<file path="src/rtl/ifetch_ctrl.sv">
// Instruction-fetch sequencer: PC register -> imem valid/ready -> decode valid/ready, with redirects.
// Optional misaligned-PC fault handling is enabled by defining IFETCH_ALIGN_CHECK_EN.
module ifetch_ctrl #(
  parameter int DATA_W  = 32,
  parameter int PC_STEP = 4
) (
  input  logic              clk,
  input  logic              rst_n,
  input  logic              run,
  input  logic [31:0]       pc_in,
  output logic [31:0]       pc_next,
  output logic              pc_ena,
  output logic              imem_req,
  output logic [31:0]       imem_addr,
  input  logic              imem_ready,
  input  logic [DATA_W-1:0] imem_rdata,
  output logic [DATA_W-1:0] instr,
  output logic [31:0]       instr_pc,
  output logic              instr_valid,
  input  logic              instr_ready,
  input  logic              redirect,
  input  logic [31:0]       redirect_pc,
  output logic              fetch_fault
);

  typedef enum logic [1:0] {IDLE, REQ, HOLD, FLUSH} state_t;

  state_t              state_q, state_d;
  logic [31:0]         pc_next_q, pc_next_d;
  logic                pc_ena_q, pc_ena_d;
  logic                imem_req_q, imem_req_d;
  logic [31:0]         imem_addr_q, imem_addr_d;
  logic [DATA_W-1:0]   instr_q, instr_d;
  logic [31:0]         instr_pc_q, instr_pc_d;
  logic                instr_valid_q, instr_valid_d;
  logic                fault_q, fault_d;
  logic                start_fetch;
  logic [31:0]         fetch_pc;

  // When the PC register is being written on this very edge, pc_in still shows the
  // old value; take the value being written so the fetch uses the updated PC.
  assign fetch_pc = pc_ena_q ? pc_next_q : pc_in;

  always_comb begin
    state_d       = state_q;
    pc_next_d     = pc_next_q;
    pc_ena_d      = 1'b0;
    imem_req_d    = imem_req_q;
    imem_addr_d   = imem_addr_q;
    instr_d       = instr_q;
    instr_pc_d    = instr_pc_q;
    instr_valid_d = instr_valid_q;
    fault_d       = fault_q;
    start_fetch   = 1'b0;

    if (redirect) begin
      pc_next_d     = redirect_pc;
      pc_ena_d      = 1'b1;
      instr_valid_d = 1'b0;
      imem_req_d    = 1'b0;
      fault_d       = 1'b0;
      state_d       = FLUSH;
    end else begin
      unique case (state_q)
        IDLE: start_fetch = run && !fault_q;
        REQ: begin
          if (imem_ready) begin
            instr_d       = imem_rdata;
            instr_pc_d    = imem_addr_q;
            instr_valid_d = 1'b1;
            pc_next_d     = imem_addr_q + 32'(PC_STEP);
            pc_ena_d      = 1'b1;
            imem_req_d    = 1'b0;
            state_d       = HOLD;
          end
        end
        HOLD: begin
          if (instr_ready) begin
            instr_valid_d = 1'b0;
            start_fetch   = run;
            if (!run) state_d = IDLE;
          end
        end
        FLUSH: begin
          start_fetch = run;
          if (!run) state_d = IDLE;
        end
        default: state_d = IDLE;
      endcase

      if (start_fetch) begin
`ifdef IFETCH_ALIGN_CHECK_EN
        if (fetch_pc[1:0] != 2'b00) begin
          fault_d    = 1'b1;
          imem_req_d = 1'b0;
          state_d    = IDLE;
        end else begin
          imem_req_d  = 1'b1;
          imem_addr_d = fetch_pc;
          state_d     = REQ;
        end
`else
        imem_req_d  = 1'b1;
        imem_addr_d = fetch_pc & 32'hFFFF_FFFC;
        state_d     = REQ;
`endif
      end
    end
  end

  always_ff @(posedge clk or negedge rst_n) begin
    if (!rst_n) begin
      state_q       <= IDLE;
      pc_next_q     <= '0;
      pc_ena_q      <= 1'b0;
      imem_req_q    <= 1'b0;
      imem_addr_q   <= '0;
      instr_q       <= '0;
      instr_pc_q    <= '0;
      instr_valid_q <= 1'b0;
      fault_q       <= 1'b0;
    end else begin
      state_q       <= state_d;
      pc_next_q     <= pc_next_d;
      pc_ena_q      <= pc_ena_d;
      imem_req_q    <= imem_req_d;
      imem_addr_q   <= imem_addr_d;
      instr_q       <= instr_d;
      instr_pc_q    <= instr_pc_d;
      instr_valid_q <= instr_valid_d;
      fault_q       <= fault_d;
    end
  end

  assign pc_next     = pc_next_q;
  assign pc_ena      = pc_ena_q;
  assign imem_req    = imem_req_q;
  assign imem_addr   = imem_addr_q;
  assign instr       = instr_q;
  assign instr_pc    = instr_pc_q;
  assign instr_valid = instr_valid_q;
  assign fetch_fault = fault_q;

endmodule
</file>
<file path="config.mk">
export PLATFORM = asap7
export DESIGN_NAME = ifetch_ctrl
export DESIGN_NICKNAME = d
export VERILOG_FILES = /design/src/rtl/ifetch_ctrl.sv
export SDC_FILE = /design/constraint.sdc
export NUM_CORES = 1
export LEC_CHECK = 0
export ABC_AREA = 1
export BUFFER_PORTS_ARGS = -buffer_cell BUFx2_ASAP7_75t_R
export CORE_MARGIN = 2.5
export CORE_UTILIZATION = 50
export CORNER = TC
export CTS_BUF_LIST = BUFx4_ASAP7_75t_R
export CTS_CLUSTER_DIAMETER = 40
export DETAILED_ROUTE_END_ITERATION = 8
export GPL_ROUTABILITY_DRIVEN = 0
export GPL_TIMING_DRIVEN = 0
export PLACE_DENSITY = 0.76
export SLEW_MARGIN = 20
export SYNTH_ARGS = -nofsm -noshare
export SYNTH_HDL_FRONTEND = slang
export SYNTH_SLANG_ARGS = --single-unit
export TNS_END_PERCENT = 20
</file>
<file path="constraint.sdc">
# times in ps, capacitances in fF
create_clock -name clk -period 330 [get_ports clk]
set_input_delay 16.5 -clock clk [delete_from_list [all_inputs] [get_ports clk]]
set_output_delay 16.5 -clock clk [all_outputs]
set_load 5 [all_outputs]
</file>
<file path="asap7_excerpts/config.mk">
# Excerpt of asap7/config.mk
# The design's config.mk overrides what is set with ?=.
export DONT_USE_CELLS          = *x1p*_ASAP7* *xp*_ASAP7*
export DONT_USE_CELLS          += SDF* ICG*
export PLACE_DENSITY ?= 0.60
export MIN_ROUTING_LAYER       ?= M2
export MIN_CLK_ROUTING_LAYER   ?= M4
export MAX_ROUTING_LAYER       ?= M7
</file>
<file path="asap7_excerpts/tech.lef">
# Excerpt of asap7/lef/asap7_tech_1x_201209.lef
LAYER M1
  TYPE ROUTING ;
  DIRECTION VERTICAL ;
  PITCH 0.036 ;
  WIDTH 0.018 ;
END M1
LAYER M2
  TYPE ROUTING ;
  DIRECTION HORIZONTAL ;
  WIDTH 0.018 ;
  PITCH 0.045 0.036 ;
END M2
LAYER M3
  TYPE ROUTING ;
  DIRECTION VERTICAL ;
  PITCH 0.036 ;
  WIDTH 0.018 ;
END M3
LAYER M4
  TYPE ROUTING ;
  DIRECTION HORIZONTAL ;
  PITCH 0.048 ;
  WIDTH 0.024 ;
END M4
LAYER M5
  TYPE ROUTING ;
  DIRECTION VERTICAL ;
  PITCH 0.048 ;
  WIDTH 0.024 ;
END M5
LAYER M6
  TYPE ROUTING ;
  DIRECTION HORIZONTAL ;
  PITCH 0.064 ;
  WIDTH 0.032 ;
END M6
LAYER M7
  TYPE ROUTING ;
  DIRECTION VERTICAL ;
  PITCH 0.064 ;
  WIDTH 0.032 ;
  TYPE ROUTING ;
  DIRECTION VERTICAL ;
END M7
# Excerpt of asap7/lef/asap7sc7p5t_28_R_1x_220121a.lef
SITE asap7sc7p5t
  CLASS CORE ;
  SIZE 0.054 BY 0.270 ;
END asap7sc7p5t
</file>
<file path="asap7_excerpts/setRC.tcl">
# Excerpt of asap7/setRC.tcl
# kohm/um and fF/um, for estimates until the routed wires are extracted.
set_layer_rc -layer M2 -resistance 4.62311E-02 -capacitance 1.84542E-01
set_layer_rc -layer M3 -resistance 3.63251E-02 -capacitance 1.53955E-01
set_layer_rc -layer M4 -resistance 2.03083E-02 -capacitance 1.89434E-01
set_layer_rc -layer M5 -resistance 1.93005E-02 -capacitance 1.71593E-01
set_layer_rc -layer M6 -resistance 1.18619E-02 -capacitance 1.76146E-01
set_layer_rc -layer M7 -resistance 1.25311E-02 -capacitance 1.47030E-01
set_wire_rc -signal -resistance 3.23151E-02 -capacitance 1.73323E-01
set_wire_rc -clock -resistance 5.13971E-02 -capacitance 1.44549E-01
</file>
<file path="asap7_excerpts/cells.lib">
/* Parts of the Liberty data used for synthesis and timing (excerpt, values as in the source). It
   holds, for a selection of cell families, the type with the most instances after synthesis (run
   1). Some cells of the worst setup path after layout (run 1) are included. Some of that path's
   arcs have their delay table, with only the index points near the path's slews and loads. Where
   several tables fit an arc's edges, the slowest sets its delay; tables that set no delay on this
   path are left out. The other tables are samples, cut to their first index points. All files have
   the units and conditions of the first. Everything else is left out. */
/* asap7/lib/NLDM/asap7sc7p5t_AO_RVT_TT_nldm_211120.lib.gz */
library (asap7sc7p5t_AO_RVT_TT_nldm_211120) {
  delay_model : table_lookup;
  capacitive_load_unit (1,ff);
  leakage_power_unit : "1pW";
  time_unit : "1ps";
  voltage_unit : "1V";
  nom_temperature : 25;
  nom_voltage : 0.7;
  operating_conditions (PVT_0P7V_25C) {
    process : 1;
    temperature : 25;
    voltage : 0.7;
  }
  lu_table_template (delay_template_7x7_x1) {
    variable_1 : input_net_transition;
    variable_2 : total_output_net_capacitance;
  }
  cell (AOI221x1_ASAP7_75t_R) {
    area : 0.20412;
    pin (Y) {
      direction : output;
      function : "(!A1 * !B1 * !C) + (!A1 * !B2 * !C) + (!A2 * !B1 * !C) + (!A2 * !B2 * !C)";
      timing () {
        related_pin : "B2";
        timing_sense : negative_unate;
        timing_type : combinational;
        when : "(A1 * !A2 * B1 * !C)";
        cell_fall (delay_template_7x7_x1) {
          index_1 ("20, 40");
          index_2 ("0.72, 1.44");
          values ( \
            "16.4151, 20.7544", \
            "20.1523, 25.0185" \
          );
        }
      }
    }
    pin (A1) {
      direction : input;
      capacitance : 0.882277;
    }
    pin (A2) {
      direction : input;
      capacitance : 0.835462;
    }
    pin (B1) {
      direction : input;
      capacitance : 0.88196;
    }
    pin (B2) {
      direction : input;
      capacitance : 0.841105;
    }
    pin (C) {
      direction : input;
      capacitance : 0.869254;
    }
  }
}
/* asap7/lib/NLDM/asap7sc7p5t_INVBUF_RVT_TT_nldm_220122.lib.gz */
library (asap7sc7p5t_INVBUF_RVT_TT_nldm_211120) {
  lu_table_template (delay_template_7x7_x1) {
    variable_1 : input_net_transition;
    variable_2 : total_output_net_capacitance;
  }
  cell (BUFx4f_ASAP7_75t_R) {
    area : 0.11664;
    pin (Y) {
      direction : output;
      function : "A";
      timing () {
        related_pin : "A";
        timing_sense : positive_unate;
        timing_type : combinational;
        cell_fall (delay_template_7x7_x1) {
          index_1 ("20, 40");
          index_2 ("11.52, 23.04");
          values ( \
            "31.1485, 40.7929", \
            "37.5894, 47.3104" \
          );
        }
      }
    }
    pin (A) {
      direction : input;
      capacitance : 1.00419;
    }
  }
  cell (INVx1_ASAP7_75t_R) {
    area : 0.04374;
    leakage_power () {
      value : 51.1588;
    }
    pin (Y) {
      direction : output;
      function : "!A";
      timing () {
        related_pin : "A";
        timing_sense : negative_unate;
        timing_type : combinational;
        cell_rise (delay_template_7x7_x1) {
          index_1 ("40, 80, 160");
          index_2 ("0.72, 1.44, 2.88");
          values ( \
            "15.6899, 20.6986, 28.2361", \
            "21.0838, 28.1233, 38.7407", \
            "28.5652, 38.3047, 53.061" \
          );
        }
      }
    }
    pin (A) {
      direction : input;
      capacitance : 0.619928;
    }
  }
}
/* asap7/lib/NLDM/asap7sc7p5t_SEQ_RVT_TT_nldm_220123.lib */
library (asap7sc7p5t_SEQ_RVT_TT_nldm_220123) {
  lu_table_template (delay_template_7x7) {
    variable_1 : input_net_transition;
    variable_2 : total_output_net_capacitance;
  }
  power_lut_template (passive_power_template_7x1) {
    variable_1 : input_transition_time;
  }
  cell (DFFASRHQNx1_ASAP7_75t_R) {
    area : 0.37908;
    leakage_power () {
      value : 288.555;
    }
    pin (QN) {
      direction : output;
      function : "IQN";
      timing () {
        related_pin : "CLK";
        timing_sense : non_unate;
        timing_type : rising_edge;
        cell_fall (delay_template_7x7) {
          index_1 ("10, 20, 40, 80");
          index_2 ("2.88, 5.76, 11.52");
          values ( \
            "68.9454, 82.3745, 103.994", \
            "72.3062, 85.7377, 107.359", \
            "77.9739, 91.4094, 113.046", \
            "86.1947, 99.6339, 121.274" \
          );
        }
      }
    }
    pin (CLK) {
      direction : input;
      capacitance : 0.462899;
      internal_power () {
        when : "(!D * !RESETN * !SETN * !QN)";
        rise_power (passive_power_template_7x1) {
          index_1 ("5, 10");
          values ( \
            "0.267014, 0.264108" \
          );
        }
      }
    }
    pin (D) {
      direction : input;
      capacitance : 0.561679;
    }
    pin (RESETN) {
      direction : input;
      capacitance : 0.73979;
    }
    pin (SETN) {
      direction : input;
      capacitance : 1.07945;
    }
    ff (IQN,IQNN) {
      clear : "!SETN";
      clocked_on : "CLK";
      next_state : "!D";
      preset : "!RESETN";
    }
  }
}
/* asap7/lib/NLDM/asap7sc7p5t_SIMPLE_RVT_TT_nldm_211120.lib.gz */
library (asap7sc7p5t_SIMPLE_RVT_TT_nldm_211120) {
  lu_table_template (delay_template_7x7_x1) {
    variable_1 : input_net_transition;
    variable_2 : total_output_net_capacitance;
  }
  cell (AND3x1_ASAP7_75t_R) {
    area : 0.08748;
    pin (Y) {
      direction : output;
      function : "(A * B * C)";
      timing () {
        related_pin : "A";
        timing_sense : positive_unate;
        timing_type : combinational;
        cell_rise (delay_template_7x7_x1) {
          index_1 ("10, 20");
          index_2 ("0.72, 1.44");
          values ( \
            "23.199, 27.0287", \
            "26.0651, 29.7847" \
          );
        }
      }
    }
    pin (A) {
      direction : input;
      capacitance : 0.589755;
    }
    pin (B) {
      direction : input;
      capacitance : 0.553015;
    }
    pin (C) {
      direction : input;
      capacitance : 0.55229;
    }
  }
  cell (NAND2x1_ASAP7_75t_R) {
    area : 0.08748;
    pin (Y) {
      direction : output;
      function : "(!A) + (!B)";
      timing () {
        related_pin : "B";
        timing_sense : negative_unate;
        timing_type : combinational;
        cell_rise (delay_template_7x7_x1) {
          index_1 ("5, 10");
          index_2 ("0.72, 1.44, 2.88");
          values ( \
            "8.419, 11.4826, 17.3441", \
            "10.162, 13.1686, 19.0423" \
          );
        }
      }
    }
    pin (A) {
      direction : input;
      capacitance : 0.990183;
    }
    pin (B) {
      direction : input;
      capacitance : 0.990331;
    }
  }
  cell (NOR2x1_ASAP7_75t_R) {
    area : 0.08748;
    leakage_power () {
      value : 82.0628;
    }
    pin (Y) {
      direction : output;
      function : "(!A * !B)";
      timing () {
        related_pin : "B";
        timing_sense : negative_unate;
        timing_type : combinational;
        cell_rise (delay_template_7x7_x1) {
          index_1 ("20, 40");
          index_2 ("1.44, 2.88");
          values ( \
            "15.8252, 21.623", \
            "20.4139, 27.8606" \
          );
        }
      }
    }
    pin (A) {
      direction : input;
      capacitance : 1.00136;
    }
    pin (B) {
      direction : input;
      capacitance : 1.01718;
    }
  }
}
</file>
### Word level (Yosys, flattened, before mapping)

Cells that the tools add are included.

* add/subtract/negate cells: 1
* bitwise gates (word level): 1
* reductions and logical operators: 14
* equal/unequal tests: 7
* muxes and demuxes: 24

Operators with widths (number)
* 2-to-1 mux 32 bit: 4
* adder 32 x 3 -> 32 bit (second input constant): 1
* 2-to-1 mux 1 bit: 12
* 2-to-1 mux 2 bit: 5
* AND reduction 3 bit: 3
* nonzero test 3 bit: 3
* != test 4 bit (second input constant): 2
* != test 3 bit (second input constant): 2
* one-hot mux 2 bit (3 select lines): 1
* AND reduction 2 bit: 3
* nonzero test 5 bit: 1
* equality test 2 bit (second input constant): 2
* one-hot mux 1 bit (2 select lines): 2
* nonzero test 2 bit: 2
* equality test 2 x 1 -> 1 bit (second input constant): 1
* logical NOT 2 bit: 1
* OR reduction 2 bit: 1
* inverter 1 bit: 1

* register bits: 129
* output and inout port bits: 132
* logic and storage cells: 55
* bits of input ports: 102

### Logic depth before layout (Yosys ltp)

Gate-level depths: netlist (run 1).

* word-level depth: 6
* mapped depth: 10
* depth with buffers taken out: 9

### Least setup slack after synthesis (run 1)

OpenSTA, ideal clock, no wires.

* kind: register to register
* start point: register imem_addr_q[4], in the netlist imem_addr[4]
* end point: register pc_next_q[28], in the netlist pc_next[28]
* path slack: 57.3 ps
* period minus slack after synthesis: 272.7 ps
* cell stages (with the launch flop): 9
* buffers on the path: 0
* required time: 305.8 ps
* setup time: 24.2 ps
* arrival: 248.5 ps
* cells stage by stage: DFFASRHQNx1 > INVx2 > NAND2x2 > NOR2x2 > NAND2x2 > INVx4 > NAND2x1 > AOI21x1 > OAI21x1

* longest elaborated chain between the ends: 4

Ends and longest elaborated chain
* from (decl): line 32 `logic [31:0] imem_addr_q, imem_addr_d;`
* from (signal assigned): line 127 `imem_addr_q <= imem_addr_d;`
* adder 32 x 3 -> 32 bit: line 71 `pc_next_d = imem_addr_q + 32'(PC_STEP);`
* 2-to-1 mux 32 bit: line 67 `if (imem_ready) begin`
* 2-to-1 mux 32 bit: line 64 `unique case (state_q)`
* 2-to-1 mux 32 bit: line 56 `if (redirect) begin`
* to (signal assigned): line 124 `pc_next_q <= pc_next_d;`
* to (decl): line 29 `logic [31:0] pc_next_q, pc_next_d;`

Every way passes these cells. The select of a mux whose other input is x is not followed.
A chain may end at the register's enable or synchronous reset.

### Final worst setup path (run 1)

* start point: register state_q[0]
* end point: register pc_next_q[15], in the netlist pc_next[15]

* longest elaborated chain between the ends: 3

Ends and longest elaborated chain
* from (decl): line 28 `state_t state_q, state_d;`
* from (signal assigned): line 123 `state_q <= state_d;`
* equality test 2 x 1 -> 1 bit: line 64
* nonzero test 2 bit (no line)
* AND reduction 2 bit (no line)

Every way passes these cells.

### Use of the excerpt's cells after synthesis (run 1)

Instances and area
* INVx1: number 140, total area 6.124 µm²
* DFFASRHQNx1: number 129, total area 48.901 µm²
* NOR2x1: number 111, total area 9.710 µm²
* NAND2x1: number 92, total area 8.048 µm²
* AND3x1: number 34, total area 2.974 µm²
* BUFx4f: number 2, total area 0.233 µm²
* AOI221x1: number 1, total area 0.204 µm²
* types not in the excerpt (24): number 325, total area 32.440 µm²
* all cells: number 834, total area 108.636 µm²

### Slew, load and delay along the final worst setup path (run 1)

Extracted parasitics: loads include the wires, and delays are computed at the effective capacitance, not at the whole load.

* kind: register to register
* clock arrival at the launching flip-flop: 74.8 ps

Arcs
* DFFASRHQNx1: arc CLK -> QN, edges rise -> fall, wire delay to the input 0.0 ps, input slew 23.7 ps, fanout 4, output load 4.15 fF, cell delay 79.0 ps
* INVx1: arc A -> Y, edges fall -> rise, wire delay to the input 0.6 ps, input slew 48.5 ps, fanout 1, output load 0.63 fF, cell delay 16.2 ps
* AND3x1: arc A -> Y, edges rise -> rise, wire delay to the input 0.0 ps, input slew 17.8 ps, fanout 1, output load 0.64 fF, cell delay 25.0 ps
* BUFx3: arc A -> Y, edges rise -> rise, wire delay to the input 0.0 ps, input slew 12.1 ps, fanout 7, output load 7.14 fF, cell delay 25.8 ps
* NAND2x2: arc B -> Y, edges rise -> fall, wire delay to the input 0.9 ps, input slew 26.3 ps, fanout 9, output load 9.46 fF, cell delay 24.2 ps
* BUFx4f: arc A -> Y, edges fall -> fall, wire delay to the input 2.6 ps, input slew 38.1 ps, fanout 10, output load 13.26 fF, cell delay 36.0 ps
* NOR2x1: arc B -> Y, edges fall -> rise, wire delay to the input 5.6 ps, input slew 34.5 ps, fanout 2, output load 1.82 fF, cell delay 21.0 ps
* AOI221x1: arc B2 -> Y, edges rise -> fall, wire delay to the input 0.1 ps, input slew 27.5 ps, fanout 1, output load 0.60 fF, cell delay 17.1 ps
* BUFx2: arc A -> Y, edges fall -> fall, wire delay to the input 0.0 ps, input slew 31.0 ps, fanout 1, output load 1.05 fF, cell delay 26.5 ps
* NAND2x1: arc B -> Y, edges fall -> rise, wire delay to the input 0.1 ps, input slew 8.9 ps, fanout 1, output load 0.64 fF, cell delay 9.4 ps

* arrival: 365.0 ps
* required time: 387.4 ps
* path slack: 22.4 ps

==> metrics.txt, run 1 <==
status complete, no violations; Die H 19.7 um; crit path max fanout 10; worst slew pin tran 112 ps; sw frac 0.450; clk root buf BUFx4; row count 53; fillcell total 1,108; clock buffer depth 2; Arrival @ worst endpoint 365 ps; clock-pin transition on the worst setup and hold timing paths 26 ps; Skew-Pair Late Insertion Delay 76 ps; Pint 0.000969 W; DR iter-0 viols 183; fraction of layout cells with a size suffix above 1 0.400; GRT Total Usage 0.104; clock skew 5.84 ps; area of the multi-input gates 48.0 sq um; core area 210 sq um; final hold vios 0; RSZ-0062 raised after global routing no; FF+latch area 48.9 sq um; final instance area 153 sq um; max_slew headroom 0.651; Die ar. 390 sq um; worst hold slack 1.82 ps; cells after synthesis 834; Primary FF master, synth DFFASRHQNx1; Clock Power Share 0.173; dpl cell area 135 sq um; setup violators final 0; top cell type by total area after synthesis DFFASRHQNx1; maximum vdd drop 0.00354 V; total CTS buffers 17; I/O Buffers 225; drt total wl 3430 um; static leakage power 105 nW; Syn Area/Cell 0.130 sq um; largest cells by area after synthesis DFFASRHQNx1 (45%), NOR2x1 (8.9%), AO21x1 (8.8%); Slew Limit Fails 0; worst path required time 387 ps; Comb pwr share 0.478; Psw 0.000793 W; M2 WL 1100 um; crit path capture type flip-flop; global route total overflow 0; critical path type flip-flop to flip-flop; sequential power share 0.348; Remaining DRCs 0; Final HPWL DP 2510 um; sequential element share of the synthesized area 0.450; CTS tree done; IO Pins 234; M4 wire length 487 um; Post-CTS Setup Repair Bufs 0; die width 19.7 um; Pwr Density 11,500 nW/um^2; CTS H-Tree Depth 4; max frequency 3.25 GHz; Final ANT Viol Nets 0; largest net degree at the start of global routing 56; # nets final 1,517; Tcrit/Tclk final 0.932; DR WL M3 1650 um; setup TNS 0 ps; clk sinks 129; minimum clock period 308 ps; number of global-route vias before repair 8,944; post-synth top area share 0.450; first-pass GRT wire length 5040 um; Yosys cell types 31; via count 9,744; max_cap viols 0; Inserted Diodes 0; Initial Util 0.517; vias per inst 6.35; crit start category flip-flop; Area Overhead vs Synth 40.6%; Synthesis Warnings 1; Netlist Area Pre-Place 109 sq um; Hold Path Class primary input to asynchronous set/reset pin; #FFs+latches synth 129; DRT Pass-1 Iters 4; Avg WL per Cell 2.23 um; asr flop ratio synth 1.00
-- logic make-up (layout without fill, tap and decap cells) --
group           count (synthesis)  count (layout)  share of synthesized area
compound gates                211             211                      0.200
other cells                     2             134                   0.000805
buf+inv                       211             673                      0.107
simple gates                  279             279                      0.239
flops                         129             129                      0.450
xor+xnor                        2               2                    0.00295
-- power groups by stage --
stage                     Combinational (W)  Clock [W]  Sequential [W]
final                              0.000843   0.000306        0.000613
after global routing               0.000880   0.000319        0.000619
after CTS                          0.000844   0.000306        0.000614
after detailed placement           0.000797          0        0.000625
after global placement             0.000790          0        0.000624
after floorplan                    0.000571          0        0.000616
-- stage by stage --
stage / cells / power (W) / utilization / worst slack (ps)
finish: 1534 / 0.00176 / 0.727 / 22.4
global route: 1534 / 0.00182 / 0.727 / 12.1
CTS: 1534 / 0.00176 / 0.727 / 26.2
detailed placement: 1299 / 0.00142 / 0.641 / 27.8
global placement: 1297 / 0.00141 / 0.637 / 33.2
floorplan: 966 / 0.00119 / - / 57.3
-- cell type report --
type                    count  area share
flip-flops and latches    129       0.320
clock buffers              18      0.0120
tie cells                 134      0.0384
plain buffers              64      0.0333
inverters                 147      0.0429
multi-input cells         492       0.314
well taps                 106      0.0202
repair buffers            430       0.210
clock inverters            14     0.00859
-- synthesized netlist by cell type (5+ instances only) --
library cell  number
AND3x1            34
AOI22x1            6
NAND3x1            8
NOR2x1           111
AO22x1             6
INVx2              6
NAND2x2            7
DFFASRHQNx1      129
OA21x2             8
BUFx2             47
BUFx3             13
INVx1            140
NAND2x1           92
NOR2x2             5
OR3x1              5
AND2x2            14
OAI21x1           63
AO21x1           109
AOI21x1           15
-- per-layer routing --
metal,share of wire,vias up,GRT usage
M7,0,-,0
M6,0,0,0
M5,0.056,0,0.0340
M4,0.14,168,0.0498
M3,0.48,807,0.215
M2,0.32,5160,0.211
M1,-,3609,-
-- state kept, by name, indices dropped and copies added (netlist names) --
register and flops:
imem_addr 30, imem_req 1, instr 32, instr_pc 30
instr_valid 1, pc_ena 1, pc_next 32, state_q 2
-- worst max-delay path, stage by stage, from the launching register on --
cell,delay [ps]
DFFASRHQNx1,79
INVx1,16
AND3x1,25
BUFx3,26
NAND2x2,24
BUFx4f,36
NOR2x1,21
AOI221x1,17
BUFx2,27
NAND2x1,9
-- cells in the final DEF, fill, tap and decap left out, types with 6 or more instances in the layout --
master	instances
NAND2x2	7
AOI22x1	6
AO22x1	6
INVx2	11
BUFx3	13
AND2x2	14
DFFASRHQNx1	129
BUFx4	18
OA21x2	8
OAI21x1	63
TIEHIx1	129
NAND2x1	92
INVx1	140
AOI21x1	15
AO21x1	109
NOR2x1	111
AND3x1	34
NAND3x1	8
BUFx2	474
-- path summary, 6_finish.rpt --
path                                           from                         to  slack [ps]  cells past startpoint
max                          state_q[0]$_DFFE_PN0P_    pc_next[15]$_DFFE_PN0P_          22                      9
min                                           rst_n   instr_pc[22]$_DFFE_PN0P_           2                      4
max reg2reg                  state_q[0]$_DFFE_PN0P_    pc_next[15]$_DFFE_PN0P_          22                      9
min reg2reg                instr_pc[24]$_DFFE_PN0P_   instr_pc[24]$_DFFE_PN0P_          57                      1
max in group asynchronous                     rst_n      instr[28]$_DFFE_PN0P_         218                      5
min in group clk                          pc_in[11]  imem_addr[11]$_DFFE_PN0P_           3                      5
-- repair_timing --
action,4_1_cts,5_1_grt
hold buffers,203,0
hold endpoints to repair,225,0
endpoints found under the setup margin,0,0
gates resized for setup,0,0
(Power assumes the default switching activity.)
==> inputs of run 2 (changes only) <==
ABC_AREA = 0   (was 1)
BUFFER_PORTS_ARGS = not set   (was -buffer_cell BUFx2_ASAP7_75t_R)
CTS_CLUSTER_DIAMETER = 25   (was 40)
DONT_BUFFER_PORTS = 1   (was not set)
PLACE_DENSITY = 0.67   (was 0.76)
==> metrics.txt, run 2 <==
status finished with violations; violated checks negative hold slack, max-slew violations, negative setup slack; RSZ-0062 raised after global routing yes; Die ar. 359 sq um (-8.0%); dpl ws -17.2 ps (-45.0 ps); max_cap viols 0 (unchanged); Avg WL per Cell 2.58 um (+15%); commonest non-fill, non-tap cell in the layout BUFx2; largest family of logic cells by synthesized area compound AO/OA/AOI/OAI gates; max frequency 3.02 GHz (-7.0%); GRT Total Usage 0.101 (-0.00379); Slew Limit Fails 80 (+80); first-pass GRT wire length 4490 um (-11%); max_slew headroom -0.560 (-1.21); sequential element share of the synthesized area 0.504 (+0.0535); FF+latch area 48.9 sq um (unchanged); Arrival @ worst endpoint 398 ps (+33 ps); top cell type by total area after synthesis DFFASRHQNx1; largest net degree at the start of global routing 130 (+130%); final hold vios 4 (+4); Netlist Area Pre-Place 97.1 sq um (-11%); total CTS buffers 17 (unchanged); Skew-Pair Late Insertion Delay 75 ps (-2 ps); setup violators final 1 (+1); global route total overflow 0 (unchanged); vias per inst 7.08 (+11%); Primary FF master, synth DFFASRHQNx1; Tcrit/Tclk final 1.00 (+0.0706); most frequent cell after synthesis INVx1; reg-to-reg startpoint imem_addr[13]$_DFFE_PN0P_; Initial Util 0.518 (+0.00143); Syn Area/Cell 0.142 sq um (+8.7%); largest cells by area after synthesis DFFASRHQNx1 (50%), AO21x1 (6.8%), INVx1 (6.0%); critical path type flip-flop to flip-flop; minimum clock period 331 ps (+23.3 ps); IO Pins 234 (unchanged); xor and xnor area share after synthesis 0.0116 (+0.00861); crit path launch imem_addr[13]$_DFFE_PN0P_; R2R setup slack -0.9 ps (-23 ps); maximum vdd drop 0.00349 V (-1.4%); Pwr Density 12,500 nW/um^2 (+8.5%); Area Overhead vs Synth 36.0%; clock skew 5.40 ps (-0.441 ps); complex-gate fraction of the synthesized area 0.259 (+0.0588); biggest cell delay along the critical path 83 ps (+4 ps); DRT Pass-1 Iters 4 (unchanged); CTS tree done; asr flop ratio synth 1.00 (unchanged); #FFs+latches synth 129 (unchanged); worst path required time 397 ps (+10 ps); Final ANT Viol Nets 0 (unchanged); cells after synthesis 686 (-18%); R2R cell count 5 (-4); Final HPWL DP 2280 um (-9.2%); most frequent CP cell OR4x2; simple-gate portion of the synthesized area 0.122 (-0.116); Critical-path top delay cell DFFASRHQNx1; number of global-route vias before repair 7,554 (-16%); critical path endpoint pc_next[27]$_DFFE_PN0P_; clock-pin transition on the worst setup and hold timing paths 22 ps (-4 ps); fillcell total 963 (-13%); row count 50 (-5.7%); crit start category flip-flop; static leakage power 93.2 nW (-11%); crit path capture type flip-flop; drt total wl 3260 um (-4.9%); I/O Buffers 0 (-100%); clock buffer depth 2 (unchanged); clk root buf BUFx4; DR iter-0 viols 302 (+65%); worst hold slack -11.0 ps (-12.8 ps); Hold Path Class primary input to asynchronous set/reset pin; Remaining DRCs 0 (unchanged); fraction of layout cells with a size suffix above 1 0.436 (+0.0358); via count 8,965 (-8.0%); post-synthesis adder-cell area fraction 0 (unchanged); Yosys cell types 32 (+3.2%); area of the multi-input gates 38.2 sq um (-21%); most frequent cells in the layout BUFx2 (360), INVx1 (133), DFFASRHQNx1 (129), TIEHIx1 (129), AO21x1 (75); Final WS setup -0.930 ps (-23.3 ps); clk sinks 129 (unchanged); crit path max fanout 8 (-2); worst-path cell chain OR4x2, OR3x1, OR4x2, OA21x2, AO222x2; CTS H-Tree Depth 4 (unchanged); # nets final 1,259 (-17%); Reg-to-Reg End pc_next[27]$_DFFE_PN0P_; Inserted Diodes 0 (unchanged); top cells by count, synth INVx1 (133), DFFASRHQNx1 (129), AO21x1 (75); die width 18.9 um (-4.1%); Die H 18.9 um (-4.1%); core area 187 sq um (-11%); post-synth top area share 0.504 (+0.0535); Synthesis Warnings 1 (unchanged); worst slew pin tran 499 ps (+388 ps)
[run 2: cell count changes after synthesis, moves of 9 or more]
cell	previous run	this run
AND2x2	14	4
AO21x1	109	75
AOI21x1	15	37
BUFx3	13	0
NAND2x1	92	41
NOR2x1	111	4
OA211x2	0	36
OA21x2	8	44
OAI21x1	63	8
OR4x1	1	13
OR5x1	0	9
[run 2: area by class of cell]
cell class,instances,share of cell area
Timing Repair Buffer,320,0.179
Tie cell,134,0.0444
Multi-Input combinational cell,367,0.289
Sequential cell,129,0.370
Buffer,55,0.0320
Clock buffer,19,0.0147
Clock inverter,9,0.00453
Tap cell,100,0.0221
Inverter,133,0.0440
[run 2: metal layers]
| metal | vias to the layer above | track usage | routed length, um |
|---|---|---|---|
| M7 | - | 0 | 0 |
| M5 | 0 | 0.0366 | 173 |
| M4 | 173 | 0.0617 | 551 |
| M2 | 4777 | 0.202 | 987 |
| M1 | 3108 | - | - |
| M6 | 0 | 0 | 0 |
| M3 | 907 | 0.194 | 1550 |
[run 2: timing repair]
item                       CTS  global route
hold buffers               193           119
setup endpoints to repair   10             9
pin swaps                    1             4
hold endpoints to repair   226            54
setup buffers                4             4
[run 2: logic make-up (layout without fill, tap and decap cells)]
family	Yosys count	in the layout
compound gates	231	231
simple gates	129	129
xor+xnor	7	7
other cells	2	134
flops	129	129
buf+inv	188	536
[run 2: power by group]
group / switching (W) / internal (W) / total [W]
Clock: 0.000166 / 0.000111 / 0.000277
Combinational: 0.000473 / 0.000263 / 0.000736
Sequential: 0.0000692 / 0.000570 / 0.000639
[run 2: how the worst min path moves through the flow]
stage,slack (ps),endpoint,startpoint,cells after the start
6_report,-11,instr_pc[16]$_DFFE_PN0P_,rst_n,4
2_1_floorplan,-5,imem_addr[10]$_DFFE_PN0P_,rst_n,0
5_1_grt,-0.3,instr_valid$_DFFE_PN0P_,instr_ready,5
4_1_cts,-41,pc_next[17]$_DFFE_PN0P_,redirect_pc[17],3
3_3_place_gp,0.4,instr_pc[17]$_DFFE_PN0P_,rst_n,0
3_5_place_dp,0.3,instr_pc[17]$_DFFE_PN0P_,rst_n,0
[run 2: metrics by stage]
stage	cell area, sq um	utilization	power [W]	setup TNS, ps	instances
after CTS	123	0.656	0.00162	-5.16	1143
after detailed placement	106	0.565	0.00127	-69.3	918
after global placement	106	0.565	0.00126	-58.2	918
final	132	0.705	0.00165	-0.930	1266
after floorplan	103	-	0.00119	0	818
after global routing	132	0.705	0.00170	-3.21	1266
[run 2: worst max-delay path: cells and delay by family (launching register included)]
| family | cells | cell delay [ps] |
|---|---|---|
| flops | 1 | 83 |
| compound gates | 2 | 73 |
| simple gates | 3 | 167 |
==> inputs of run 3 (changes only) <==
--- a/config.mk
+++ b/config.mk
@@ -7,4 +7,5 @@
 export LEC_CHECK = 0
 export ABC_AREA = 0
+export ABC_CLOCK_PERIOD_IN_PS = 330
 export CORE_MARGIN = 2.5
 export CORE_UTILIZATION = 50
==> constraint.sdc (replaced) <==
# times in ps, capacitances in fF
create_clock -name clk -period 330 [get_ports clk]
set_input_delay 33 -clock clk [delete_from_list [all_inputs] [get_ports clk]]
set_output_delay 33 -clock clk [all_outputs]
set_load 5 [all_outputs]
==> metrics.txt, run 3 (synthesized netlist as in run 2, its figures left out) <==
biggest cell delay along the critical path 70 ps (-13 ps); worst path required time 387 ps (-10 ps); total CTS buffers 17 (unchanged); number of global-route vias before repair 7,567 (+0.17%); I/O Buffers 0 (unchanged); most frequent cells in the layout BUFx2 (266), INVx1 (133), DFFASRHQNx1 (129), TIEHIx1 (129), AO21x1 (75); maximum vdd drop 0.00345 V (-1.1%); Psw 0.000694 W (-2.1%); most frequent CP cell BUFx3; clock-pin transition on the worst setup and hold timing paths 23 ps (about the same); Die ar. 359 sq um (unchanged); crit path capture type flip-flop; DR iter-0 viols 278 (-7.9%); status finished with violations; crit path max fanout 10 (+2); WP buf/inv 4 (+4); GRT Total Usage 0.100 (-0.000472); clk root buf BUFx4; setup violators final 0 (-1); Avg WL per Cell 2.66 um (+3.3%); Slew Limit Fails 26 (-68%); Final Total Pwr 0.00161 W (-2.8%); clock skew 5.06 ps (-0.335 ps); Util after Layout 0.670 (-0.0352); Comb pwr share 0.432 (-0.013); via count 8,409 (-6.2%); sw frac 0.432 (+0.00311); first-pass GRT wire length 4480 um (-0.20%); Pint 0.000913 W (-3.3%); die width 18.9 um (unchanged); final hold vios 1 (-3); CTS tree done; max layer used M5; global route total overflow 0 (unchanged); Placed Cells 918 (unchanged); drt total wl 3130 um (-4.0%); violated checks negative hold slack, max-slew violations; Pwr Density 12,800 nW/um^2 (+2.4%); sequential power share 0.397 (+0.010); Initial Util 0.518 (unchanged); max_cap viols 0 (unchanged); core area 187 sq um (unchanged); Final HPWL DP 2280 um (unchanged); Clock Power Share 0.172 (+0.004); # nets final 1,169 (-7.1%); minimum clock period 328 ps (-3.43 ps); DR WL M3 1450 um (-6.5%); Die H 18.9 um (unchanged); clk sinks 129 (unchanged); Area Overhead vs Synth 29.2%; static leakage power 85.6 nW (-8.2%); IO Pins 234 (unchanged); max frequency 3.05 GHz (+1.0%); commonest non-fill, non-tap cell in the layout BUFx2; row count 50 (unchanged); setup TNS 0 ps (+0.930 ps); fraction of layout cells with a size suffix above 1 0.388 (-0.0472); clock buffer depth 2 (unchanged); CTS H-Tree Depth 4 (unchanged); Final ANT Viol Nets 0 (unchanged); Hold Path Class primary input to asynchronous set/reset pin; worst slew pin tran 328 ps (-171 ps); Skew-Pair Late Insertion Delay 74 ps (about the same); Remaining DRCs 0 (unchanged); Top delay family on crit path buffers and inverters; max_slew headroom -0.0262 (+0.534); worst-path cell chain BUFx3, OR3x2, AND2x2, INVx1, BUFx3, OAI22x1, AOI21x1, BUFx2; vias per inst 7.15 (+0.98%); M4 wire length 548 um (-0.54%); worst hold slack -1.03 ps (+9.98 ps); Critical-path top delay cell DFFASRHQNx1; Tcrit/Tclk final 0.992 (-0.0104); Arrival @ worst endpoint 385 ps (-14 ps); DRT Pass-1 Iters 4 (unchanged); critical path type flip-flop to flip-flop; M2 WL 954 um (-3.3%); crit start category flip-flop; final std cells w/o fill 1,176 (-7.1%); largest net degree at the start of global routing 119 (-8.5%); Inserted Diodes 0 (unchanged)
==> run 3: final timing paths <==
kind                                      startpoint                   endpoint  slack (ps)  depth (start not counted)
setup / recovery              state_q[0]$_DFFE_PN0P_    pc_next[17]$_DFFE_PN0P_           2                          8
hold / removal                                 rst_n   instr_pc[15]$_DFFE_PN0P_          -1                          3
setup reg to reg              state_q[0]$_DFFE_PN0P_    pc_next[17]$_DFFE_PN0P_           2                          8
hold reg to reg            imem_addr[31]$_DFFE_PN0P_  imem_addr[31]$_DFFE_PN0P_          57                          1
max in group asynchronous                      rst_n    pc_next[21]$_DFFE_PN0P_         223                          3
min in group clk                       imem_rdata[5]       instr[5]$_DFFE_PN0P_           6                          4
==> run 3: cell type report <==
type                       count  area [sq um]
clock inverter                 9         0.598
multi-input combinational    367          38.2
inverter                     133          5.82
fill                        1041          61.9
sequential                   129          48.9
timing repair buffer         230          17.1
clock buffer                  19          1.94
tap                          100          2.92
tie                          134          5.86
buffer                        55          4.21
==> run 3: layer usage <==
metal	vias to the layer above	GRT usage
M2	4511	0.203
M4	148	0.0612
M7	-	0
M6	0	0
M3	822	0.194
M1	2928	-
M5	0	0.0343
==> run 3: what timing repair did <==
item / CTS / global route
endpoints found under the setup margin: 10 / 14
hold buffers: 191 / 25
setup buffers: 4 / 10
pin swaps: 1 / 6
endpoints found under the hold margin: 226 / 19
==> run 3: worst min-delay path, stage by stage <==
cell and delay [ps]:
BUFx2 13, BUFx2 16, BUFx8 41
==> run 3: power groups by stage <==
stage	Combinational (W)	Clock, W	Sequential, W
2_1_floorplan	0.000549	0	0.000643
3_3_place_gp	0.000610	0	0.000653
3_5_place_dp	0.000615	0	0.000654
4_1_cts	0.000681	0.000277	0.000637
5_1_grt	0.000723	0.000293	0.000643
6_report	0.000694	0.000276	0.000638
==> run 3: per-stage QoR <==
step / hold slack (ps) / setup WS [ps] / cell area (sq um)
3_5_place_dp: 16.8 / -17.2 / 106
4_1_cts: -18.3 / -5.16 / 123
3_3_place_gp: 16.9 / -15.9 / 106
2_1_floorplan: 11.8 / 10.6 / 103
6_report: -1.03 / 2.50 / 125
5_1_grt: -0.287 / -1.52 / 125
